This design was run with modified .lib files in place of the original ASAP7 PDK's. Gate delays, capacitances and power were changed (see the excerpt below), so these are not the results of the original ASAP7. The PDK's .lef, .gds and wire RC files are unchanged.

File: config.mk
export PLATFORM = asap7
export DESIGN_NAME = seven_seg_reader
export DESIGN_NICKNAME = d
export VERILOG_FILES = /design/src/rtl/seven_seg_reader.sv
export SDC_FILE = /design/constraint.sdc
export NUM_CORES = 1
export LEC_CHECK = 0
export BUFFER_PORTS_ARGS = -buffer_cell BUFx4_ASAP7_75t_R
export CORE_MARGIN = 1.5
export CORE_UTILIZATION = 55
export CORNER = TC
export CTS_BUF_LIST = BUFx16f_ASAP7_75t_R
export CTS_CLUSTER_DIAMETER = 20
export DETAILED_ROUTE_END_ITERATION = 8
export PLACE_DENSITY = 0.89
export SYNTH_ARGS = -nofsm -noshare
export SYNTH_HDL_FRONTEND = slang
export SYNTH_SLANG_ARGS = --single-unit
export TC_NLDM_LIB_FILES = /design/modified/asap7sc7p5t_AO_RVT_TT_nldm_211120.lib /design/modified/asap7sc7p5t_INVBUF_RVT_TT_nldm_220122.lib /design/modified/asap7sc7p5t_OA_RVT_TT_nldm_211120.lib /design/modified/asap7sc7p5t_SIMPLE_RVT_TT_nldm_211120.lib /design/modified/asap7sc7p5t_SEQ_RVT_TT_nldm_220123.lib
File: constraint.sdc
# times in ps, capacitances in fF
create_clock -name clock -period 881 [get_ports clock]
set_input_delay 132.15 -clock clock [delete_from_list [all_inputs] [get_ports clock]]
set_output_delay 132.15 -clock clock [all_outputs]
set_load 1 [all_outputs]
File: src/rtl/seven_seg_reader.sv
// Reads back a multiplexed seven-segment bus: waits for a pattern to be stable on one
// digit, decodes it to hex, emits it on a valid/ready port and keeps a per-digit frame.
module seven_seg_reader #(
    parameter int DIGITS = 4,
    parameter int STABLE = 3,
    localparam int DW = $clog2(DIGITS)
) (
    input  logic                  clock,
    input  logic                  reset,
    input  logic [6:0]            seg,
    input  logic [DIGITS-1:0]     dig_en,
    output logic                  out_valid,
    input  logic                  out_ready,
    output logic [DW-1:0]         out_digit,
    output logic [3:0]            out_value,
    output logic                  out_err,
    output logic                  overrun,
    output logic [4*DIGITS-1:0]   frame,
    output logic                  frame_valid
);

    typedef enum logic [1:0] {IDLE, TRACK, CAPTURED} state_t;

    state_t                state_q, state_d;
    logic [DW-1:0]         cur_digit_q, cur_digit_d;
    logic [6:0]            last_seg_q, last_seg_d;
    logic [3:0]            cnt_q, cnt_d;
    logic                  out_valid_q, out_valid_d;
    logic [DW-1:0]         out_digit_q, out_digit_d;
    logic [3:0]            out_value_q, out_value_d;
    logic                  out_err_q, out_err_d;
    logic                  overrun_q, overrun_d;
    logic [4*DIGITS-1:0]   frame_q, frame_d;
    logic                  frame_valid_q, frame_valid_d;
    logic [DIGITS-1:0]     seen_q, seen_d;

    logic                  one_hot;
    logic [DW-1:0]         sample_digit;
    logic                  same;
    logic                  capture;
    logic [3:0]            cap_value;
    logic                  cap_err;

    always_comb begin
        one_hot      = (dig_en != '0) && ((dig_en & (dig_en - DIGITS'(1))) == '0);
        sample_digit = '0;
        for (int i = 0; i < DIGITS; i++) begin
            if (dig_en[i]) sample_digit = DW'(i);
        end
        same = (cur_digit_q == sample_digit) && (last_seg_q == seg);
    end

    always_comb begin
        cap_err = 1'b0;
        case (seg)
            7'h3F: cap_value = 4'h0;
            7'h06: cap_value = 4'h1;
            7'h5B: cap_value = 4'h2;
            7'h4F: cap_value = 4'h3;
            7'h66: cap_value = 4'h4;
            7'h6D: cap_value = 4'h5;
            7'h7D: cap_value = 4'h6;
            7'h07: cap_value = 4'h7;
            7'h7F: cap_value = 4'h8;
            7'h6F: cap_value = 4'h9;
            7'h77: cap_value = 4'hA;
            7'h7C: cap_value = 4'hB;
            7'h39: cap_value = 4'hC;
            7'h5E: cap_value = 4'hD;
            7'h79: cap_value = 4'hE;
            7'h71: cap_value = 4'hF;
            default: begin
                cap_value = 4'h0;
                cap_err   = 1'b1;
            end
        endcase
    end

    // Tracker: any new pattern (or return from a gap) restarts the count at 1.
    always_comb begin
        state_d     = state_q;
        cnt_d       = cnt_q;
        cur_digit_d = cur_digit_q;
        last_seg_d  = last_seg_q;
        capture     = 1'b0;
        if (!one_hot) begin
            state_d = IDLE;
            cnt_d   = '0;
        end else if (state_q != IDLE && same) begin
            if (state_q == TRACK) begin
                if (({1'b0, cnt_q} + 5'd1) >= 5'(STABLE)) begin
                    capture = 1'b1;
                    state_d = CAPTURED;
                    cnt_d   = 4'(STABLE);
                end else begin
                    cnt_d = cnt_q + 4'd1;
                end
            end
        end else begin
            cur_digit_d = sample_digit;
            last_seg_d  = seg;
            cnt_d       = 4'd1;
            if (STABLE == 1) begin
                capture = 1'b1;
                state_d = CAPTURED;
            end else begin
                state_d = TRACK;
            end
        end
    end

    always_comb begin
        out_valid_d   = out_valid_q;
        out_digit_d   = out_digit_q;
        out_value_d   = out_value_q;
        out_err_d     = out_err_q;
        overrun_d     = overrun_q;
        frame_d       = frame_q;
        seen_d        = seen_q;
        frame_valid_d = 1'b0;
        if (out_valid_q && out_ready) out_valid_d = 1'b0;
        if (capture) begin
            if (!out_valid_q || out_ready) begin
                out_valid_d = 1'b1;
                out_digit_d = sample_digit;
                out_value_d = cap_value;
                out_err_d   = cap_err;
            end else begin
                overrun_d = 1'b1;
            end
            // The frame tracks good captures even when the output event is dropped.
            if (!cap_err) begin
                frame_d[4*int'(sample_digit) +: 4] = cap_value;
                seen_d[sample_digit]               = 1'b1;
            end
        end
        if (seen_d == '1) begin
            frame_valid_d = 1'b1;
            seen_d        = '0;
        end
    end

    always_ff @(posedge clock) begin
        if (reset) begin
            state_q       <= IDLE;
            cnt_q         <= '0;
            cur_digit_q   <= '0;
            last_seg_q    <= '0;
            out_valid_q   <= 1'b0;
            out_digit_q   <= '0;
            out_value_q   <= '0;
            out_err_q     <= 1'b0;
            overrun_q     <= 1'b0;
            frame_q       <= '0;
            frame_valid_q <= 1'b0;
            seen_q        <= '0;
        end else begin
            state_q       <= state_d;
            cnt_q         <= cnt_d;
            cur_digit_q   <= cur_digit_d;
            last_seg_q    <= last_seg_d;
            out_valid_q   <= out_valid_d;
            out_digit_q   <= out_digit_d;
            out_value_q   <= out_value_d;
            out_err_q     <= out_err_d;
            overrun_q     <= overrun_d;
            frame_q       <= frame_d;
            frame_valid_q <= frame_valid_d;
            seen_q        <= seen_d;
        end
    end

    assign out_valid   = out_valid_q;
    assign out_digit   = out_digit_q;
    assign out_value   = out_value_q;
    assign out_err     = out_err_q;
    assign overrun     = overrun_q;
    assign frame       = frame_q;
    assign frame_valid = frame_valid_q;

endmodule

File: asap7_excerpts/config.mk
# Some lines of asap7/config.mk
# The design's config.mk overrides what is set with ?=.
export DONT_USE_CELLS          = *x1p*_ASAP7* *xp*_ASAP7*
export DONT_USE_CELLS          += SDF* ICG*
export PLACE_DENSITY ?= 0.60
export MIN_ROUTING_LAYER       ?= M2
export MIN_CLK_ROUTING_LAYER   ?= M4
export MAX_ROUTING_LAYER       ?= M7
File: asap7_excerpts/tech.lef
# Some lines of asap7/lef/asap7_tech_1x_201209.lef
LAYER M2
  TYPE ROUTING ;
  DIRECTION HORIZONTAL ;
  WIDTH 0.018 ;
  PITCH 0.045 0.036 ;
END M2
LAYER M3
  TYPE ROUTING ;
  DIRECTION VERTICAL ;
  PITCH 0.036 ;
  WIDTH 0.018 ;
END M3
LAYER M4
  TYPE ROUTING ;
  DIRECTION HORIZONTAL ;
  PITCH 0.048 ;
  WIDTH 0.024 ;
END M4
LAYER M5
  TYPE ROUTING ;
  DIRECTION VERTICAL ;
  PITCH 0.048 ;
  WIDTH 0.024 ;
END M5
LAYER M6
  TYPE ROUTING ;
  DIRECTION HORIZONTAL ;
  PITCH 0.064 ;
  WIDTH 0.032 ;
END M6
LAYER M7
  TYPE ROUTING ;
  DIRECTION VERTICAL ;
  PITCH 0.064 ;
  WIDTH 0.032 ;
  TYPE ROUTING ;
  DIRECTION VERTICAL ;
END M7
# Some lines of asap7/lef/asap7sc7p5t_28_R_1x_220121a.lef
SITE asap7sc7p5t
  CLASS CORE ;
  SIZE 0.054 BY 0.270 ;
END asap7sc7p5t
File: asap7_excerpts/setRC.tcl
# Some lines of asap7/setRC.tcl
# kohm/um and fF/um, for estimates until the routed wires are extracted.
set_layer_rc -layer M2 -resistance 4.62311E-02 -capacitance 1.84542E-01
set_layer_rc -layer M3 -resistance 3.63251E-02 -capacitance 1.53955E-01
set_layer_rc -layer M4 -resistance 2.03083E-02 -capacitance 1.89434E-01
set_layer_rc -layer M5 -resistance 1.93005E-02 -capacitance 1.71593E-01
set_layer_rc -layer M6 -resistance 1.18619E-02 -capacitance 1.76146E-01
set_layer_rc -layer M7 -resistance 1.25311E-02 -capacitance 1.47030E-01
set_wire_rc -signal -resistance 3.23151E-02 -capacitance 1.73323E-01
set_wire_rc -clock -resistance 5.13971E-02 -capacitance 1.44549E-01
File: asap7_excerpts/modified/cells.lib
/* modified .lib: these are not the original PDK's values */
/* An excerpt, not the whole library; the values are the modified ones that the flow read. Cells:
   for some kinds of gate, the type with the most instances after synthesis of run 1. Some cells of
   the worst setup path after synthesis of run 1 are included. Some of that path's arcs have their
   delay table, with only the index points near the path's slews and loads. Of an arc's conditions,
   only those that set its delay on the path are kept. Further tables are examples, with their first
   few index points only. Units and nominal conditions, the same in each file, are given once. Other
   cells, attributes and tables are omitted. */
/* /design/modified/asap7sc7p5t_AO_RVT_TT_nldm_211120.lib (modified) */
library (asap7sc7p5t_AO_RVT_TT_nldm_211120) {
  delay_model : table_lookup;
  capacitive_load_unit (1,ff);
  leakage_power_unit : "1pW";
  time_unit : "1ps";
  voltage_unit : "1V";
  nom_voltage : 0.7;
  lu_table_template (delay_template_7x7_x1) {
    variable_1 : input_net_transition;
    variable_2 : total_output_net_capacitance;
  }
  cell (AO21x1_ASAP7_75t_R) {
    area : 0.08748;
    leakage_power () {
      value : 144.386;
    }
    pin (Y) {
      direction : output;
      function : "(A1 * A2) + (B)";
      max_capacitance : 46.08;
    }
    pin (A1) {
      direction : input;
      capacitance : 0.583826;
    }
    pin (A2) {
      direction : input;
      capacitance : 0.598521;
    }
    pin (B) {
      direction : input;
      capacitance : 0.599274;
    }
  }
  cell (AO221x2_ASAP7_75t_R) {
    area : 0.16038;
    pin (Y) {
      direction : output;
      function : "(A1 * A2) + (B1 * B2) + (C)";
      max_capacitance : 92.16;
      timing () {
        related_pin : "B1";
        timing_sense : positive_unate;
        timing_type : combinational;
        when : "(A1 * !A2 * B2 * !C)";
        cell_fall (delay_template_7x7_x1) {
          index_1 ("10, 20, 40");
          index_2 ("1.44, 2.88, 5.76");
          values ( \
            "27.464, 30.7312, 35.9414", \
            "29.5759, 32.8446, 38.0714", \
            "34.3783, 37.6478, 42.6667" \
          );
        }
      }
    }
    pin (A1) {
      direction : input;
      capacitance : 0.494918;
    }
    pin (A2) {
      direction : input;
      capacitance : 0.458991;
    }
    pin (B1) {
      direction : input;
      capacitance : 0.543437;
    }
    pin (B2) {
      direction : input;
      capacitance : 0.508952;
    }
    pin (C) {
      direction : input;
      capacitance : 0.505347;
    }
  }
}
/* /design/modified/asap7sc7p5t_INVBUF_RVT_TT_nldm_220122.lib (modified) */
library (asap7sc7p5t_INVBUF_RVT_TT_nldm_211120) {
  lu_table_template (delay_template_7x7_x1) {
    variable_1 : input_net_transition;
    variable_2 : total_output_net_capacitance;
  }
  cell (BUFx2_ASAP7_75t_R) {
    area : 0.0729;
    leakage_power () {
      value : 106.412;
    }
    pin (Y) {
      direction : output;
      function : "A";
      max_capacitance : 92.16;
      timing () {
        related_pin : "A";
        timing_sense : positive_unate;
        timing_type : combinational;
        cell_fall (delay_template_7x7_x1) {
          index_1 ("5, 10, 20");
          index_2 ("2.88, 5.76, 11.52");
          values ( \
            "16.3535, 20.3532, 27.7086", \
            "17.6508, 21.651, 29.0068", \
            "20.3825, 24.3318, 31.7651" \
          );
        }
      }
    }
    pin (A) {
      direction : input;
      capacitance : 0.614421;
    }
  }
  cell (INVx1_ASAP7_75t_R) {
    area : 0.04374;
    leakage_power () {
      value : 56.7863;
    }
    pin (Y) {
      direction : output;
      function : "!A";
      max_capacitance : 46.08;
      timing () {
        related_pin : "A";
        timing_sense : negative_unate;
        timing_type : combinational;
        cell_rise (delay_template_7x7_x1) {
          index_1 ("5, 10");
          index_2 ("0.72, 1.44");
          values ( \
            "6.00922, 8.56189", \
            "7.56844, 10.1058" \
          );
        }
      }
    }
    pin (A) {
      direction : input;
      capacitance : 0.588932;
    }
  }
}
/* /design/modified/asap7sc7p5t_OA_RVT_TT_nldm_211120.lib (modified) */
library (asap7sc7p5t_OA_RVT_TT_nldm_211120) {
  lu_table_template (delay_template_7x7_x1) {
    variable_1 : input_net_transition;
    variable_2 : total_output_net_capacitance;
  }
  power_lut_template (power_template_7x7_x1) {
    variable_1 : input_transition_time;
    variable_2 : total_output_net_capacitance;
  }
  cell (OA211x2_ASAP7_75t_R) {
    area : 0.11664;
    leakage_power () {
      value : 232.916;
    }
    pin (Y) {
      direction : output;
      function : "(A1 * B * C) + (A2 * B * C)";
      max_capacitance : 92.16;
      timing () {
        related_pin : "B";
        timing_sense : positive_unate;
        timing_type : combinational;
        when : "(A1 * A2 * C)";
        cell_fall (delay_template_7x7_x1) {
          index_1 ("10, 20");
          index_2 ("1.44, 2.88");
          values ( \
            "32.0468, 35.5639", \
            "34.9181, 38.4183" \
          );
        }
      }
      internal_power () {
        related_pin : "C";
        when : "(!A1 * A2 * B)";
        rise_power (power_template_7x7_x1) {
          index_1 ("5, 10, 20");
          index_2 ("1.44, 2.88");
          values ( \
            "0.144136, 0.148871", \
            "0.142627, 0.147468", \
            "0.141551, 0.146021" \
          );
        }
      }
    }
    pin (A1) {
      direction : input;
      capacitance : 0.566187;
    }
    pin (A2) {
      direction : input;
      capacitance : 0.599613;
    }
    pin (B) {
      direction : input;
      capacitance : 0.456822;
    }
    pin (C) {
      direction : input;
      capacitance : 0.469167;
    }
  }
}
/* /design/modified/asap7sc7p5t_SIMPLE_RVT_TT_nldm_211120.lib (modified) */
library (asap7sc7p5t_SIMPLE_RVT_TT_nldm_211120) {
  lu_table_template (delay_template_7x7_x1) {
    variable_1 : input_net_transition;
    variable_2 : total_output_net_capacitance;
  }
  power_lut_template (power_template_7x7_x1) {
    variable_1 : input_transition_time;
    variable_2 : total_output_net_capacitance;
  }
  cell (AND2x2_ASAP7_75t_R) {
    area : 0.08748;
    leakage_power () {
      value : 125.82;
    }
    pin (Y) {
      direction : output;
      function : "(A * B)";
      max_capacitance : 92.16;
    }
    pin (A) {
      direction : input;
      capacitance : 0.483326;
    }
    pin (B) {
      direction : input;
      capacitance : 0.526322;
    }
  }
  cell (AND5x1_ASAP7_75t_R) {
    area : 0.11664;
    pin (Y) {
      direction : output;
      function : "(A * B * C * D * E)";
      max_capacitance : 368.64;
      timing () {
        related_pin : "E";
        timing_sense : positive_unate;
        timing_type : combinational;
        cell_rise (delay_template_7x7_x1) {
          index_1 ("20, 40");
          index_2 ("5.76, 11.52");
          values ( \
            "62.5763, 85.8759", \
            "65.1035, 88.4214" \
          );
        }
      }
    }
    pin (A) {
      direction : input;
      capacitance : 0.515454;
    }
    pin (B) {
      direction : input;
      capacitance : 0.467662;
    }
    pin (C) {
      direction : input;
      capacitance : 0.466734;
    }
    pin (D) {
      direction : input;
      capacitance : 0.468173;
    }
    pin (E) {
      direction : input;
      capacitance : 0.505024;
    }
  }
  cell (NAND2x1_ASAP7_75t_R) {
    area : 0.08748;
    leakage_power () {
      value : 142.327;
    }
    pin (Y) {
      direction : output;
      function : "(!A) + (!B)";
      max_capacitance : 46.08;
      internal_power () {
        related_pin : "B";
        rise_power (power_template_7x7_x1) {
          index_1 ("5, 10");
          index_2 ("0.72, 1.44");
          values ( \
            "0.205529, 0.213704", \
            "0.197443, 0.203849" \
          );
        }
      }
    }
    pin (A) {
      direction : input;
      capacitance : 1.19812;
    }
    pin (B) {
      direction : input;
      capacitance : 1.1983;
    }
  }
  cell (NAND3x2_ASAP7_75t_R) {
    area : 0.2916;
    pin (Y) {
      direction : output;
      function : "(!A) + (!B) + (!C)";
      max_capacitance : 92.16;
      timing () {
        related_pin : "A";
        timing_sense : negative_unate;
        timing_type : combinational;
        cell_rise (delay_template_7x7_x1) {
          index_1 ("10, 20, 40");
          index_2 ("1.44, 2.88, 5.76");
          values ( \
            "12.3866, 15.7915, 22.2419", \
            "15.9703, 19.4981, 25.9652", \
            "21.178, 25.8467, 33.5059" \
          );
        }
      }
    }
    pin (A) {
      direction : input;
      capacitance : 3.19905;
    }
    pin (B) {
      direction : input;
      capacitance : 3.12709;
    }
    pin (C) {
      direction : input;
      capacitance : 2.88545;
    }
  }
  cell (NOR2x1_ASAP7_75t_R) {
    area : 0.08748;
    leakage_power () {
      value : 116.529;
    }
    pin (Y) {
      direction : output;
      function : "(!A * !B)";
      max_capacitance : 46.08;
      timing () {
        related_pin : "A";
        timing_sense : negative_unate;
        timing_type : combinational;
        cell_rise (delay_template_7x7_x1) {
          index_1 ("5, 10");
          index_2 ("0.72, 1.44, 2.88");
          values ( \
            "10.0658, 13.1087, 19.1032", \
            "11.6966, 14.7635, 20.7891" \
          );
        }
      }
    }
    pin (A) {
      direction : input;
      capacitance : 1.4019;
    }
    pin (B) {
      direction : input;
      capacitance : 1.42405;
    }
  }
  cell (OR3x1_ASAP7_75t_R) {
    area : 0.08748;
    leakage_power () {
      value : 77.0535;
    }
    pin (Y) {
      direction : output;
      function : "(A) + (B) + (C)";
      max_capacitance : 46.08;
    }
    pin (A) {
      direction : input;
      capacitance : 0.709811;
    }
    pin (B) {
      direction : input;
      capacitance : 0.663674;
    }
    pin (C) {
      direction : input;
      capacitance : 0.664018;
    }
  }
  cell (OR4x1_ASAP7_75t_R) {
    area : 0.10206;
    pin (Y) {
      direction : output;
      function : "(A) + (B) + (C) + (D)";
      max_capacitance : 46.08;
      timing () {
        related_pin : "C";
        timing_sense : positive_unate;
        timing_type : combinational;
        cell_fall (delay_template_7x7_x1) {
          index_1 ("20, 40");
          index_2 ("1.44, 2.88, 5.76");
          values ( \
            "39.2479, 45.2438, 55.295", \
            "42.7471, 48.7332, 58.7643" \
          );
        }
      }
    }
    pin (A) {
      direction : input;
      capacitance : 0.71541;
    }
    pin (B) {
      direction : input;
      capacitance : 0.662226;
    }
    pin (C) {
      direction : input;
      capacitance : 0.657332;
    }
    pin (D) {
      direction : input;
      capacitance : 0.680678;
    }
  }
  cell (XNOR2x2_ASAP7_75t_R) {
    area : 0.16038;
    leakage_power () {
      value : 295.671;
    }
    pin (Y) {
      direction : output;
      function : "(A * B) + (!A * !B)";
      max_capacitance : 92.16;
      timing () {
        related_pin : "A";
        timing_sense : positive_unate;
        timing_type : combinational;
        when : "B";
        cell_rise (delay_template_7x7_x1) {
          index_1 ("5, 10, 20");
          index_2 ("1.44, 2.88, 5.76");
          values ( \
            "16.0878, 18.8028, 23.4654", \
            "16.936, 19.6507, 24.3142", \
            "18.5876, 21.2933, 25.9394" \
          );
        }
      }
    }
    pin (A) {
      direction : input;
      capacitance : 1.19637;
    }
    pin (B) {
      direction : input;
      capacitance : 1.15663;
    }
  }
}
/* /design/modified/asap7sc7p5t_SEQ_RVT_TT_nldm_220123.lib (modified) */
library (asap7sc7p5t_SEQ_RVT_TT_nldm_220123) {
  lu_table_template (delay_template_7x7) {
    variable_1 : input_net_transition;
    variable_2 : total_output_net_capacitance;
  }
  power_lut_template (passive_power_template_7x1) {
    variable_1 : input_transition_time;
  }
  cell (DFFHQNx1_ASAP7_75t_R) {
    area : 0.2916;
    leakage_power () {
      value : 199.871;
    }
    pin (QN) {
      direction : output;
      function : "IQN";
      max_capacitance : 46.08;
      timing () {
        related_pin : "CLK";
        timing_sense : non_unate;
        timing_type : rising_edge;
        cell_rise (delay_template_7x7) {
          index_1 ("5, 10, 20");
          index_2 ("0.72, 1.44");
          values ( \
            "37.9773, 41.9244", \
            "39.3752, 43.3267", \
            "42.0144, 45.967" \
          );
        }
      }
    }
    pin (CLK) {
      direction : input;
      capacitance : 0.66463;
      internal_power () {
        when : "(!D * !QN)";
        fall_power (passive_power_template_7x1) {
          index_1 ("5, 10, 20");
          values ( \
            "0.395948, 0.393579, 0.389509" \
          );
        }
      }
    }
    pin (D) {
      direction : input;
      capacitance : 0.782351;
    }
    ff (IQN,IQNN) {
      clocked_on : "CLK";
      next_state : "!D";
    }
  }
}
(results with the modified .lib)
* The excerpt's cells in the synthesized netlist of run 1
Cells by type:
- INVx1 | number 47, area 2.056 µm²
- DFFHQNx1 | number 43, area 12.539 µm²
- NAND2x1 | number 34, area 2.974 µm²
- OA211x2 | number 32, area 3.732 µm²
- OR3x1 | number 14, area 1.225 µm²
- AO21x1 | number 13, area 1.137 µm²
- BUFx2 | number 12, area 0.875 µm²
- NOR2x1 | number 11, area 0.962 µm²
- AND2x2 | number 9, area 0.787 µm²
- XNOR2x2 | number 5, area 0.802 µm²
- OR4x1 | number 5, area 0.510 µm²
- AND5x1 | number 4, area 0.467 µm²
- NAND3x2 | number 1, area 0.292 µm²
- AO221x2 | number 1, area 0.160 µm²
- other types (22) | number 58, area 7.173 µm²
- total | number 289, area 35.692 µm²

* Cell delays on the worst setup path before layout of run 1
No wires, ideal clock.
Launch: path kind input to register, arrival at the input port 132.1 ps
Arc by arc:
- BUFx2 | timing arc A to Y, transitions fall to fall, slew at the input 0.0 ps, fanout 9, output load 6.63 fF, arc delay 20.2 ps, output arrival 152.3 ps
- OR4x1 | timing arc C to Y, transitions fall to fall, slew at the input 20.1 ps, fanout 2, output load 4.36 fF, arc delay 50.4 ps, output arrival 202.8 ps
- NAND3x2 | timing arc A to Y, transitions fall to rise, slew at the input 34.7 ps, fanout 4, output load 4.83 fF, arc delay 29.2 ps, output arrival 231.9 ps
- AND4x1 | timing arc D to Y, transitions rise to rise, slew at the input 40.0 ps, fanout 5, output load 2.68 fF, arc delay 44.4 ps, output arrival 276.3 ps
- AND5x1 | timing arc E to Y, transitions rise to rise, slew at the input 31.2 ps, fanout 1, output load 1.16 fF, arc delay 45.4 ps, output arrival 321.7 ps
- AOI22x1 | timing arc B2 to Y, transitions rise to fall, slew at the input 20.3 ps, fanout 1, output load 0.54 fF, arc delay 10.7 ps, output arrival 332.4 ps
- AO221x2 | timing arc B1 to Y, transitions fall to fall, slew at the input 13.2 ps, fanout 5, output load 3.31 fF, arc delay 32.2 ps, output arrival 364.6 ps
- OA211x2 | timing arc B to Y, transitions fall to fall, slew at the input 16.7 ps, fanout 1, output load 0.78 fF, arc delay 32.3 ps, output arrival 396.9 ps
End of the path: arrival 396.9 ps, required time 875.7 ps, path slack 478.8 ps

(results with the modified .lib)
==> run_summary.xml, run 1 <==
<?xml version="1.0" encoding="UTF-8"?>
<metrics>
  <group name="yosys">
    <metric name="synth-main-ff-cell" unit="">DFFHQNx1</metric>
    <metric name="synth-simple-area-share" unit="%">26.7</metric>
    <metric name="synth_area_per_cell" unit="um2">0.124</metric>
    <metric name="area_fraction_in_compound_gates_after_synthesis" unit="%">23.6</metric>
    <metric name="netlist_top_cells_count" unit="">INVx1 (47), DFFHQNx1 (43), NAND2x1 (34)</metric>
    <metric name="synth_sequential_area_ratio" unit="%">35.1</metric>
    <metric name="synth-xor-area-share" unit="%">4.13</metric>
    <metric name="synth.distinct_cells" unit="">36</metric>
    <metric name="yosys_register_bits" unit="">43</metric>
    <metric name="synthCells" unit="">289</metric>
    <metric name="mappedNetlistArea" unit="um2">35.7</metric>
    <metric name="synth.yosys.warnings" unit="">1</metric>
    <metric name="synth_largest_area_cell" unit="">DFFHQNx1</metric>
    <metric name="synth_most_common_cell" unit="">INVx1</metric>
    <metric name="postSynth.asyncResetShare" unit="%">0</metric>
    <metric name="synth-adder-area-share" unit="%">0</metric>
    <metric name="synthesis.nets" unit="">303</metric>
    <metric name="largest_family_of_logic_cells_by_synthesized_area" unit="">simple AND/OR/NAND/NOR gates</metric>
    <metric name="synth_top_cells_by_area" unit="">DFFHQNx1 (35%), OA211x2 (10%), NAND2x1 (8.3%)</metric>
    <metric name="synth_top_area_share" unit="%">35.1</metric>
  </group>
  <group name="global_route">
    <metric name="grt_usage" unit="%">6.49</metric>
    <metric name="grt-ovfl-total" unit="">0</metric>
    <metric name="grt_start_max_net_pins" unit="">39</metric>
    <metric name="grt_pass1_vias" unit="">2441</metric>
    <metric name="grt_first_pass_wirelength" unit="mm">1.07</metric>
  </group>
  <group name="cts">
    <metric name="cts_tree" unit="">built</metric>
    <metric name="cts-root-to-sink-buffers" unit="">2</metric>
    <metric name="postCtsSetupRepairBufs" unit="">0</metric>
    <metric name="numClockSinks" unit="">43</metric>
    <metric name="ctsHtreeMaxLevel" unit="">2</metric>
    <metric name="post_cts_resize_count" unit="">0</metric>
    <metric name="clkTransAtPathRegs" unit="ps">10</metric>
    <metric name="hold_fix_buffers_at_cts" unit="">0</metric>
    <metric name="tritoncts.num_buffers" unit="">5</metric>
    <metric name="clk_root_buffer_cell" unit="">BUFx16f</metric>
    <metric name="clock_latency" unit="ps">33</metric>
  </group>
  <group name="layout">
    <metric name="drive_gt1_share" unit="%">37.7</metric>
    <metric name="diodes" unit="">0</metric>
    <metric name="layout.cell_area.non_filler" unit="um2">41.9</metric>
    <metric name="fin_nets" unit="">331</metric>
    <metric name="final_core_util" unit="%">66.9</metric>
    <metric name="flow.area_growth_from_synthesis" unit="%">17.3</metric>
  </group>
  <group name="floorplanning">
    <metric name="num_rows" unit="">29</metric>
    <metric name="die_x" unit="um">11.1</metric>
    <metric name="core_region_area" unit="um2">62.6</metric>
    <metric name="initial_util" unit="%">57.0</metric>
    <metric name="die_area" unit="um2">122</metric>
    <metric name="boundaryPins" unit="">40</metric>
    <metric name="die_h" unit="um">11.1</metric>
  </group>
  <group name="sta">
    <metric name="finalClockSkew" unit="ps">3.27</metric>
    <metric name="slew_headroom" unit="%">37.8</metric>
    <metric name="max_freq" unit="MHz">2350</metric>
    <metric name="final.setup.tns" unit="ps">0</metric>
    <metric name="finalMaxSlewViolations" unit="">0</metric>
    <metric name="period_share" unit="%">48.3</metric>
    <metric name="setup-violations-final" unit="">0</metric>
    <metric name="setup_repair_after_global_routing_missed_its_margin" unit="">false</metric>
    <metric name="period_needed" unit="ps">426</metric>
    <metric name="max_slew.worst_pin.slew" unit="ps">199</metric>
    <metric name="finalHoldViolCount" unit="">0</metric>
  </group>
  <group name="worst_setup_path">
    <metric name="cp_max_fo" unit="">9</metric>
    <metric name="critPathRequiredTime" unit="ps">906</metric>
    <metric name="critPathArrivalTime" unit="ps">451</metric>
    <metric name="critPathCaptureType" unit="">register</metric>
    <metric name="r2r_end" unit="">seen_q[3]$_SDFF_PP0_</metric>
    <metric name="reg2reg_setup_slack" unit="ps">548</metric>
    <metric name="r2r_cells" unit="">8</metric>
    <metric name="startpoint_to_endpoint_class_of_the_critical_path" unit="">in -&gt; reg</metric>
    <metric name="rr_startpoint" unit="">last_seg_q[3]$_SDFFE_PP0P_</metric>
    <metric name="critPathLaunch" unit="">seg[1]</metric>
    <metric name="worstSetupStartpointType" unit="">input pin</metric>
  </group>
  <group name="min_path">
    <metric name="holdCritStartpoint" unit="">cnt_q[1]$_SDFFE_PP0P_</metric>
    <metric name="min_to" unit="">cnt_q[1]$_SDFFE_PP0P_</metric>
    <metric name="worstHoldPathType" unit="">reg -&gt; reg</metric>
    <metric name="worst_hold_path.num_cells" unit="">1</metric>
  </group>
  <group name="placement">
    <metric name="portBuffers" unit="">39</metric>
    <metric name="post-dp-hpwl" unit="um">490</metric>
    <metric name="place_area" unit="um2">39.8</metric>
    <metric name="finalWeightedCongestion" unit="">0.559</metric>
  </group>
  <group name="power">
    <metric name="max-vdd-ir-drop" unit="uV">1360</metric>
    <metric name="power.density_cell_area" unit="mW/mm2">3120</metric>
    <metric name="leakage" unit="nW">43.2</metric>
  </group>
  <group name="detailed_routing">
    <metric name="wl_per_cell" unit="um">1.73</metric>
    <metric name="avg_vias_per_cell" unit="">6.96</metric>
    <metric name="drtPass1Iterations" unit="">4</metric>
    <metric name="routed_wirelength" unit="um">649</metric>
    <metric name="post-route-drc-count" unit="">0</metric>
    <metric name="via_count_of_the_routed_design" unit="">2618</metric>
    <metric name="ant_nets" unit="">0</metric>
    <metric name="first_iter_violations" unit="">108</metric>
  </group>
  <group name="run_status">
    <metric name="status" unit="">finished, final reports clean</metric>
  </group>
  <group name="flow_run">
    <metric name="cap_violations" unit="">0</metric>
  </group>
</metrics>
-- stage by stage --
step	setup WS, ps	total power, mW	hold slack (ps)	cells
2_1_floorplan	479	0.0577	49.1	289
3_3_place_gp	437	0.0594	51.3	368
3_5_place_dp	432	0.0596	52.0	368
4_1_cts	461	0.131	51.6	376
5_1_grt	446	0.133	53.5	376
6_report	455	0.131	51.9	376
-- state kept, by name (all words and copies together), names as in the netlist --
signal       count
out_digit        2
last_seg_q       7
cur_digit_q      2
frame           16
out_err          1
frame_valid      1
out_value        4
overrun          1
cnt_q            2
state_q          2
out_valid        1
seen_q           4
-- cell type report --
cell class / count / area, um2
repair buffers: 39 / 3.98
multi-input cells: 180 / 19.4
well taps: 58 / 1.69
inverters: 48 / 2.14
clock buffers: 6 / 1.92
clock inverters: 2 / 0.146
fillers: 312 / 20.7
flip-flops and latches: 43 / 12.5
-- report_power, final --
group          switching, mW  internal, mW
Clock                 0.0296        0.0422
Sequential           0.00135        0.0416
Combinational         0.0100       0.00582
Total                 0.0410        0.0896
-- placed cells by master (no fill, tap or decap), types with 7 or more instances in the layout --
master	n
AND2x2	9
AO21x1	13
BUFx4	39
DFFHQNx1	43
INVx1	47
NAND2x1	34
NOR2x1	11
OA211x2	32
OA21x2	7
OR2x2	7
OR3x1	14
-- cell families after synthesis --
kind of cell | count (synthesis)
AND/OR/NAND/NOR | 101
flip-flops | 43
buffers and inverters | 66
AO/OA/AOI/OAI | 70
XOR/XNOR | 9
-- worst max path at each step --
stage	cells past startpoint	endpoint	slack, ps
after floorplan	8	seen_q[0]$_SDFF_PP0_	479
after detailed placement	9	frame[6]$_SDFFE_PP0P_	432
after global placement	9	frame[6]$_SDFFE_PP0P_	437
after global routing	9	frame[6]$_SDFFE_PP0P_	446
final	9	frame[6]$_SDFFE_PP0P_	455
after CTS	9	frame[6]$_SDFFE_PP0P_	461
-- worst max-delay path: stages --
cell and delay [ps]:
BUFx4 22, INVx1 23, OR5x1 51, OAI22x1 21, AOI211x1 38, NAND2x2 55, AND5x1 56, NAND2x1 12
OA211x2 33
-- layer usage --
layer / up-vias / wire length (um) / track usage [%]
M4: 33 / 59 / 2.35
M2: 1396 / 246 / 13.7
M1: 1034 / - / -
M6: 0 / 0 / 0
M5: 0 / 23 / 1.99
M3: 155 / 320 / 13.4
M7: - / 0 / 0
No activity file was read; power rests on OpenSTA's default activity.
==> inputs of run 2 (changes only) <==
==> constraint.sdc (replaced) <==
# times in ps, capacitances in fF
create_clock -name clock -period 400 [get_ports clock]
set_input_delay 60 -clock clock [delete_from_list [all_inputs] [get_ports clock]]
set_output_delay 60 -clock clock [all_outputs]
set_load 1 [all_outputs]
(results with the modified .lib)
==> run 2 against run 1 <==
Power grew 110%. Via count shrank 1.2%. Combinational power grew 120%. Sequential share of layout area is essentially flat. Clock skew shrank 0.058 ps. Die area is the same. Critical path depth is the same. Worst hold slack lost 4.4 ps. Core utilization grew 0.070 points. Setup slack lost 390 ps. Clock-buffer cell count shrank 1. Non-clock buffer count grew 3. Critical path type unchanged. Critical endpoint is now seen_q[0]$_SDFF_PP0_.
==> run_summary.xml, run 2 (synthesized netlist as in run 1, its figures left out) <==
<?xml version="1.0" encoding="UTF-8"?>
<metrics>
  <group name="global_route">
    <metric name="grt_pass1_vias" unit="">2407</metric>
    <metric name="grt_first_pass_wirelength" unit="mm">1.07</metric>
    <metric name="grt-ovfl-total" unit="">0</metric>
    <metric name="grt_start_max_net_pins" unit="">39</metric>
    <metric name="grt_usage" unit="%">6.43</metric>
  </group>
  <group name="power">
    <metric name="p_sw_share" unit="%">32.8</metric>
    <metric name="leakage" unit="nW">43.3</metric>
    <metric name="net-switching-power" unit="mW">0.0900</metric>
    <metric name="share_comb_of_total_power" unit="%">13.0</metric>
    <metric name="intPower" unit="mW">0.184</metric>
    <metric name="clock_share_of_power" unit="%">52.5</metric>
    <metric name="total_power" unit="mW">0.274</metric>
    <metric name="power_frac_seq" unit="%">34.5</metric>
    <metric name="max-vdd-ir-drop" unit="uV">3920</metric>
    <metric name="power.density_cell_area" unit="mW/mm2">6550</metric>
  </group>
  <group name="sta">
    <metric name="finalMaxSlewViolations" unit="">0</metric>
    <metric name="setup_repair_after_global_routing_missed_its_margin" unit="">false</metric>
    <metric name="fin_ws" unit="ps">64.6</metric>
    <metric name="slew_headroom" unit="%">67.0</metric>
    <metric name="max_freq" unit="MHz">2980</metric>
    <metric name="setup-violations-final" unit="">0</metric>
    <metric name="finalHoldViolCount" unit="">0</metric>
    <metric name="period_share" unit="%">83.8</metric>
    <metric name="period_needed" unit="ps">335</metric>
    <metric name="finalClockSkew" unit="ps">3.21</metric>
    <metric name="final.setup.tns" unit="ps">0</metric>
    <metric name="max_slew.worst_pin.slew" unit="ps">106</metric>
    <metric name="holdWs" unit="ps">47.5</metric>
  </group>
  <group name="run_status">
    <metric name="status" unit="">finished, final reports clean</metric>
  </group>
  <group name="cts">
    <metric name="ctsHtreeMaxLevel" unit="">2</metric>
    <metric name="tritoncts.num_buffers" unit="">5</metric>
    <metric name="clock_latency" unit="ps">32</metric>
    <metric name="post_cts_resize_count" unit="">0</metric>
    <metric name="hold_fix_buffers_at_cts" unit="">0</metric>
    <metric name="cts-root-to-sink-buffers" unit="">2</metric>
    <metric name="postCtsSetupRepairBufs" unit="">0</metric>
    <metric name="clk_root_buffer_cell" unit="">BUFx16f</metric>
    <metric name="numClockSinks" unit="">43</metric>
    <metric name="clkTransAtPathRegs" unit="ps">10</metric>
    <metric name="cts_tree" unit="">built</metric>
  </group>
  <group name="layout">
    <metric name="final_common_cell" unit="">INVx1</metric>
    <metric name="layout.cell_area.non_filler" unit="um2">41.9</metric>
    <metric name="diodes" unit="">0</metric>
    <metric name="layout.cells.non_filler" unit="">379</metric>
    <metric name="fin_nets" unit="">334</metric>
    <metric name="seq_area" unit="um2">12.5</metric>
    <metric name="area_taken_by_multi_input_logic_gates" unit="um2">19.4</metric>
    <metric name="fill_cell_total_of_the_finished_layout" unit="">317</metric>
    <metric name="top_library_cells_by_usage_in_the_layout_fill_and_taps_aside" unit="">INVx1 (48), DFFHQNx1 (43), BUFx4 (39), NAND2x1 (34), OA211x2 (32)</metric>
    <metric name="max_ffs_per_register" unit="">16</metric>
    <metric name="final_core_util" unit="%">67.0</metric>
    <metric name="drive_gt1_share" unit="%">38.0</metric>
    <metric name="flow.area_growth_from_synthesis" unit="%">17.4</metric>
  </group>
  <group name="placement">
    <metric name="dp.cells" unit="">371</metric>
    <metric name="place_area" unit="um2">40.1</metric>
    <metric name="post-dp-hpwl" unit="um">500</metric>
    <metric name="pre_cts_ws" unit="ps">40.6</metric>
    <metric name="portBuffers" unit="">39</metric>
    <metric name="finalWeightedCongestion" unit="">0.543</metric>
  </group>
  <group name="worst_setup_path">
    <metric name="worstSetupStartpointType" unit="">input pin</metric>
    <metric name="crit_path_top_delay_cell" unit="">OR4x1</metric>
    <metric name="critPathRequiredTime" unit="ps">425</metric>
    <metric name="cp_cell_sequence" unit="">BUFx4, XNOR2x2, OR4x1, OR4x1, AO211x2, AO21x1, OR2x2, AO221x2, OA211x2</metric>
    <metric name="critPathCaptureType" unit="">register</metric>
    <metric name="worst_path_dominant_cell_family" unit="">compound AO/OA/AOI/OAI gates</metric>
    <metric name="startpoint_to_endpoint_class_of_the_critical_path" unit="">in -&gt; reg</metric>
    <metric name="cp_max_fo" unit="">13</metric>
    <metric name="number_of_buffers_and_inverters_on_the_critical_path" unit="">1</metric>
    <metric name="top_cell_by_count_worst_path" unit="">OR4x1</metric>
    <metric name="critPathArrivalTime" unit="ps">360</metric>
    <metric name="critical_path.max_stage_delay" unit="ps">45</metric>
  </group>
  <group name="floorplanning">
    <metric name="die_h" unit="um">11.1</metric>
    <metric name="die_x" unit="um">11.1</metric>
    <metric name="num_rows" unit="">29</metric>
    <metric name="boundaryPins" unit="">40</metric>
    <metric name="initial_util" unit="%">57.0</metric>
    <metric name="core_region_area" unit="um2">62.6</metric>
    <metric name="die_area" unit="um2">122</metric>
  </group>
  <group name="detailed_routing">
    <metric name="avg_vias_per_cell" unit="">6.82</metric>
    <metric name="drtPass1Iterations" unit="">3</metric>
    <metric name="via_count_of_the_routed_design" unit="">2586</metric>
    <metric name="wl_per_cell" unit="um">1.71</metric>
    <metric name="route.layer.m2.wl" unit="um">239</metric>
    <metric name="ant_nets" unit="">0</metric>
    <metric name="post-route-drc-count" unit="">0</metric>
    <metric name="wl_m3" unit="um">320</metric>
    <metric name="routed-wl-m4" unit="um">63</metric>
    <metric name="first_iter_violations" unit="">79</metric>
    <metric name="top_signal_layer_used" unit="">M5</metric>
    <metric name="routed_wirelength" unit="um">647</metric>
  </group>
  <group name="min_path">
    <metric name="worstHoldPathType" unit="">in -&gt; reg</metric>
  </group>
  <group name="flow_run">
    <metric name="cap_violations" unit="">0</metric>
  </group>
</metrics>
run 2: power by group through the flow:
stage | clock, mW | sequential, mW | combinational, mW
3_5_place_dp | 0 | 0.0967 | 0.0351
2_1_floorplan | 0 | 0.0964 | 0.0307
5_1_grt | 0.149 | 0.0949 | 0.0371
3_3_place_gp | 0 | 0.0966 | 0.0347
4_1_cts | 0.145 | 0.0949 | 0.0353
6_report | 0.144 | 0.0947 | 0.0355
run 2: metal layers:
layer / track usage, % / vias up
M1: - / 1041
M2: 14.4 / 1342
M3: 13.0 / 175
M4: 1.96 / 28
M5: 1.92 / 0
M6: 0 / 0
M7: 0 / -
run 2: area by class of cell:
type	instances	share of cell area [%]
multi-input combinational	180	46.4
sequential	43	29.9
timing repair buffer	42	10.1
inverter	48	5.11
tap	58	4.04
clock buffer	5	3.83
clock inverter	3	0.592
run 2: path summary, 6_finish.rpt:
kind / cells past startpoint / from / slack (ps) / to
worst max-delay path: 9 / seg[4] / 65 / seen_q[0]$_SDFF_PP0_
worst min register to register: 1 / cnt_q[1]$_SDFFE_PP0P_ / 51 / cnt_q[1]$_SDFFE_PP0P_
worst max register to register: 8 / last_seg_q[4]$_SDFFE_PP0P_ / 70 / seen_q[0]$_SDFF_PP0_
worst min-delay path: 2 / reset / 48 / frame[3]$_SDFFE_PP0P_
==> inputs of run 3 (changes only) <==
--- a/config.mk
+++ b/config.mk
@@ -5,6 +5,7 @@
 export SDC_FILE = /design/constraint.sdc
 export NUM_CORES = 1
 export LEC_CHECK = 0
+export ABC_AREA = 1
 export BUFFER_PORTS_ARGS = -buffer_cell BUFx4_ASAP7_75t_R
 export CORE_MARGIN = 1.5
 export CORE_UTILIZATION = 55
==> constraint.sdc (replaced) <==
# times in ps, capacitances in fF
create_clock -name clock -period 310 [get_ports clock]
set_input_delay 46.5 -clock clock [delete_from_list [all_inputs] [get_ports clock]]
set_output_delay 46.5 -clock clock [all_outputs]
set_load 1 [all_outputs]
(results with the modified .lib)
==> run 3 against run 2 <==
Design area grew 7.1%. Sequential cell count is the same. Largest cell class unchanged. Sequential power grew 28%. Setup slack lost 49 ps. Critical endpoint is now out_err$_SDFFE_PP0P_.
==> run_summary.xml, run 3 <==
<?xml version="1.0" encoding="UTF-8"?>
<metrics>
  <group name="detailed_routing">
    <metric name="drtPass1Iterations" unit="">3</metric>
    <metric name="first_iter_violations" unit="">14</metric>
    <metric name="routed_wirelength" unit="um">699</metric>
    <metric name="wl_m3" unit="um">367</metric>
    <metric name="route.layer.m2.wl" unit="um">252</metric>
    <metric name="wl_per_cell" unit="um">1.71</metric>
    <metric name="via_count_of_the_routed_design" unit="">2718</metric>
    <metric name="ant_nets" unit="">0</metric>
    <metric name="post-route-drc-count" unit="">0</metric>
    <metric name="routed-wl-m4" unit="um">63</metric>
    <metric name="avg_vias_per_cell" unit="">6.65</metric>
  </group>
  <group name="min_path">
    <metric name="worst_hold_path.num_cells" unit="">3</metric>
    <metric name="worstHoldPathType" unit="">in -&gt; reg</metric>
    <metric name="holdCritStartpoint" unit="">seg[3]</metric>
    <metric name="min_to" unit="">last_seg_q[3]$_SDFFE_PP0P_</metric>
  </group>
  <group name="sta">
    <metric name="max_slew.worst_pin.slew" unit="ps">137</metric>
    <metric name="period_share" unit="%">94.8</metric>
    <metric name="final.setup.tns" unit="ps">0</metric>
    <metric name="finalClockSkew" unit="ps">2.29</metric>
    <metric name="setup-violations-final" unit="">0</metric>
    <metric name="finalMaxSlewViolations" unit="">0</metric>
    <metric name="max_freq" unit="MHz">3400</metric>
    <metric name="setup_repair_after_global_routing_missed_its_margin" unit="">false</metric>
    <metric name="period_needed" unit="ps">294</metric>
    <metric name="slew_headroom" unit="%">57.3</metric>
    <metric name="fin_ws" unit="ps">16.0</metric>
    <metric name="finalHoldViolCount" unit="">0</metric>
  </group>
  <group name="placement">
    <metric name="pre_cts_ws" unit="ps">0.413</metric>
    <metric name="portBuffers" unit="">39</metric>
    <metric name="post-dp-hpwl" unit="um">548</metric>
    <metric name="finalWeightedCongestion" unit="">0.532</metric>
  </group>
  <group name="worst_setup_path">
    <metric name="cp_max_fo" unit="">7</metric>
    <metric name="r2r_cells" unit="">8</metric>
    <metric name="critPathRequiredTime" unit="ps">336</metric>
    <metric name="rr_startpoint" unit="">state_q[0]$_SDFFE_PP0P_</metric>
    <metric name="worstSetupStartpointType" unit="">register</metric>
    <metric name="r2r_end" unit="">out_err$_SDFFE_PP0P_</metric>
    <metric name="reg2reg_setup_slack" unit="ps">16</metric>
    <metric name="startpoint_to_endpoint_class_of_the_critical_path" unit="">reg -&gt; reg</metric>
    <metric name="critPathArrivalTime" unit="ps">320</metric>
    <metric name="critPathCaptureType" unit="">register</metric>
  </group>
  <group name="layout">
    <metric name="flow.area_growth_from_synthesis" unit="%">20.7</metric>
    <metric name="max_ffs_per_register" unit="">16</metric>
    <metric name="top_library_cells_by_usage_in_the_layout_fill_and_taps_aside" unit="">INVx1 (57), DFFHQNx1 (43), BUFx4 (39), AOI21x1 (31), AO21x1 (25)</metric>
    <metric name="final_core_util" unit="%">67.5</metric>
    <metric name="final_common_cell" unit="">INVx1</metric>
    <metric name="fin_nets" unit="">362</metric>
    <metric name="drive_gt1_share" unit="%">33.8</metric>
    <metric name="fill_cell_total_of_the_finished_layout" unit="">312</metric>
    <metric name="diodes" unit="">0</metric>
  </group>
  <group name="power">
    <metric name="power.density_cell_area" unit="mW/mm2">8940</metric>
    <metric name="total_power" unit="mW">0.401</metric>
    <metric name="share_comb_of_total_power" unit="%">12.8</metric>
    <metric name="leakage" unit="nW">44.0</metric>
    <metric name="max-vdd-ir-drop" unit="uV">3230</metric>
    <metric name="net-switching-power" unit="mW">0.126</metric>
    <metric name="intPower" unit="mW">0.275</metric>
    <metric name="power_frac_seq" unit="%">30.1</metric>
    <metric name="p_sw_share" unit="%">31.4</metric>
    <metric name="clock_share_of_power" unit="%">57.1</metric>
  </group>
  <group name="floorplanning">
    <metric name="core_region_area" unit="um2">66.5</metric>
    <metric name="die_x" unit="um">11.2</metric>
    <metric name="die_h" unit="um">11.2</metric>
    <metric name="num_rows" unit="">30</metric>
    <metric name="initial_util" unit="%">55.9</metric>
    <metric name="die_area" unit="um2">126</metric>
    <metric name="boundaryPins" unit="">40</metric>
  </group>
  <group name="yosys">
    <metric name="mappedNetlistArea" unit="um2">37.2</metric>
    <metric name="synthCells" unit="">305</metric>
    <metric name="synth-simple-area-share" unit="%">21.3</metric>
    <metric name="synthesis.nets" unit="">319</metric>
    <metric name="synth_largest_area_cell" unit="">DFFHQNx1</metric>
    <metric name="synth_area_per_cell" unit="um2">0.122</metric>
    <metric name="yosys_register_bits" unit="">43</metric>
    <metric name="synth.yosys.warnings" unit="">1</metric>
    <metric name="postSynth.asyncResetShare" unit="%">0</metric>
    <metric name="synth_most_common_cell" unit="">INVx1</metric>
    <metric name="synth_top_area_share" unit="%">33.7</metric>
    <metric name="synth-adder-area-share" unit="%">0.353</metric>
    <metric name="synth.distinct_cells" unit="">37</metric>
    <metric name="synth_top_cells_by_area" unit="">DFFHQNx1 (34%), AOI21x1 (9.7%), INVx1 (6.7%)</metric>
    <metric name="largest_family_of_logic_cells_by_synthesized_area" unit="">compound AO/OA/AOI/OAI gates</metric>
    <metric name="synth-xor-area-share" unit="%">3.88</metric>
    <metric name="netlist_top_cells_count" unit="">INVx1 (57), DFFHQNx1 (43), AOI21x1 (31)</metric>
    <metric name="synth_sequential_area_ratio" unit="%">33.7</metric>
    <metric name="area_fraction_in_compound_gates_after_synthesis" unit="%">29.7</metric>
    <metric name="synth-main-ff-cell" unit="">DFFHQNx1</metric>
  </group>
  <group name="cts">
    <metric name="tritoncts.num_buffers" unit="">5</metric>
    <metric name="clock_latency" unit="ps">32</metric>
    <metric name="ctsHtreeMaxLevel" unit="">2</metric>
    <metric name="cts_tree" unit="">built</metric>
    <metric name="clkTransAtPathRegs" unit="ps">11</metric>
    <metric name="clk_root_buffer_cell" unit="">BUFx16f</metric>
    <metric name="numClockSinks" unit="">43</metric>
    <metric name="postCtsSetupRepairBufs" unit="">0</metric>
    <metric name="cts-root-to-sink-buffers" unit="">2</metric>
    <metric name="post_cts_resize_count" unit="">0</metric>
    <metric name="hold_fix_buffers_at_cts" unit="">0</metric>
  </group>
  <group name="global_route">
    <metric name="grt_start_max_net_pins" unit="">24</metric>
    <metric name="grt-ovfl-total" unit="">0</metric>
    <metric name="grt_first_pass_wirelength" unit="mm">1.13</metric>
    <metric name="grt_usage" unit="%">6.86</metric>
    <metric name="grt_pass1_vias" unit="">2580</metric>
  </group>
  <group name="flow_run">
    <metric name="cap_violations" unit="">0</metric>
  </group>
  <group name="run_status">
    <metric name="status" unit="">finished, final reports clean</metric>
  </group>
</metrics>
## run 3: cell count changes in the layout (fill, tap and decap cells not counted), sizes merged, moves of 7 or more
cell,delta
AO21,+12
OR3,-10
BUF,+7
NAND2,-17
INV,+15
AND3,+14
AOI21,+29
OA21,+9
OA211,-30
## run 3: worst max-delay path by stage
stage / end / slack [ps] / startpoint
floorplan: frame[11]$_SDFFE_PP0P_ / 32 / seg[1]
global placement: frame[11]$_SDFFE_PP0P_ / 4 / seg[1]
detailed placement: frame_valid$_SDFF_PP0_ / 0.4 / seg[0]
CTS: out_err$_SDFFE_PP0P_ / 20 / state_q[0]$_SDFFE_PP0P_
global route: out_err$_SDFFE_PP0P_ / 11 / state_q[0]$_SDFFE_PP0P_
finish: out_err$_SDFFE_PP0P_ / 16 / state_q[0]$_SDFFE_PP0P_
## run 3: kinds of logic (layout without fill, tap and decap cells)
logic type | after synthesis | in the layout
buffers and inverters | 76 | 120
adders and majority gates | 1 | 1
DFF | 43 | 43
AOI/OAI and AO/OA | 97 | 97
xor gates and xnor gates | 9 | 9
and+or+nand+nor | 79 | 79
## run 3: through the flow
step                      hold slack (ps)  std cells  instance area (um2)
after floorplan                      42.0        305                 37.2
after global placement               43.4        401                 42.5
after detailed placement             43.6        401                 42.5
after CTS                            42.5        409                 44.9
after global routing                 42.8        409                 44.9
final                                43.0        409                 44.9
## run 3: cell type report
cell class / count / area (um2) / share of cell area, %
flip-flops and latches: 43 / 12.5 / 27.9
clock buffers: 7 / 2.25 / 5.00
multi-input cells: 186 / 20.6 / 45.8
repair buffers: 47 / 4.68 / 10.4
well taps: 60 / 1.75 / 3.90
clock inverters: 1 / 0.117 / 0.260
inverters: 65 / 3.00 / 6.69
## run 3: per-layer routing
layer  vias up  part of all wire, %  track usage, %
M2        1463                   36            14.4
M1        1082                    -               -
M3         148                   53            14.8
M7           -                    0               0
M5           0                  2.1            1.59
M6           0                    0               0
M4          25                  9.0            2.28
## run 3: worst max-delay path, stage by stage (launching register included)
cell,delay (ps)
DFFHQNx1,54
AND2x2,34
NOR2x1,13
AND3x1,43
AND2x2,32
AND3x1,40
BUFx3,25
NAND2x1,11
OA211x2,32
## run 3: power groups by stage
stage | combinational (mW) | sequential, mW | clock [mW]
after global routing | 0.0532 | 0.121 | 0.234
after CTS | 0.0511 | 0.121 | 0.229
final | 0.0512 | 0.121 | 0.229
after global placement | 0.0503 | 0.123 | 0
after detailed placement | 0.0508 | 0.123 | 0
after floorplan | 0.0414 | 0.123 | 0
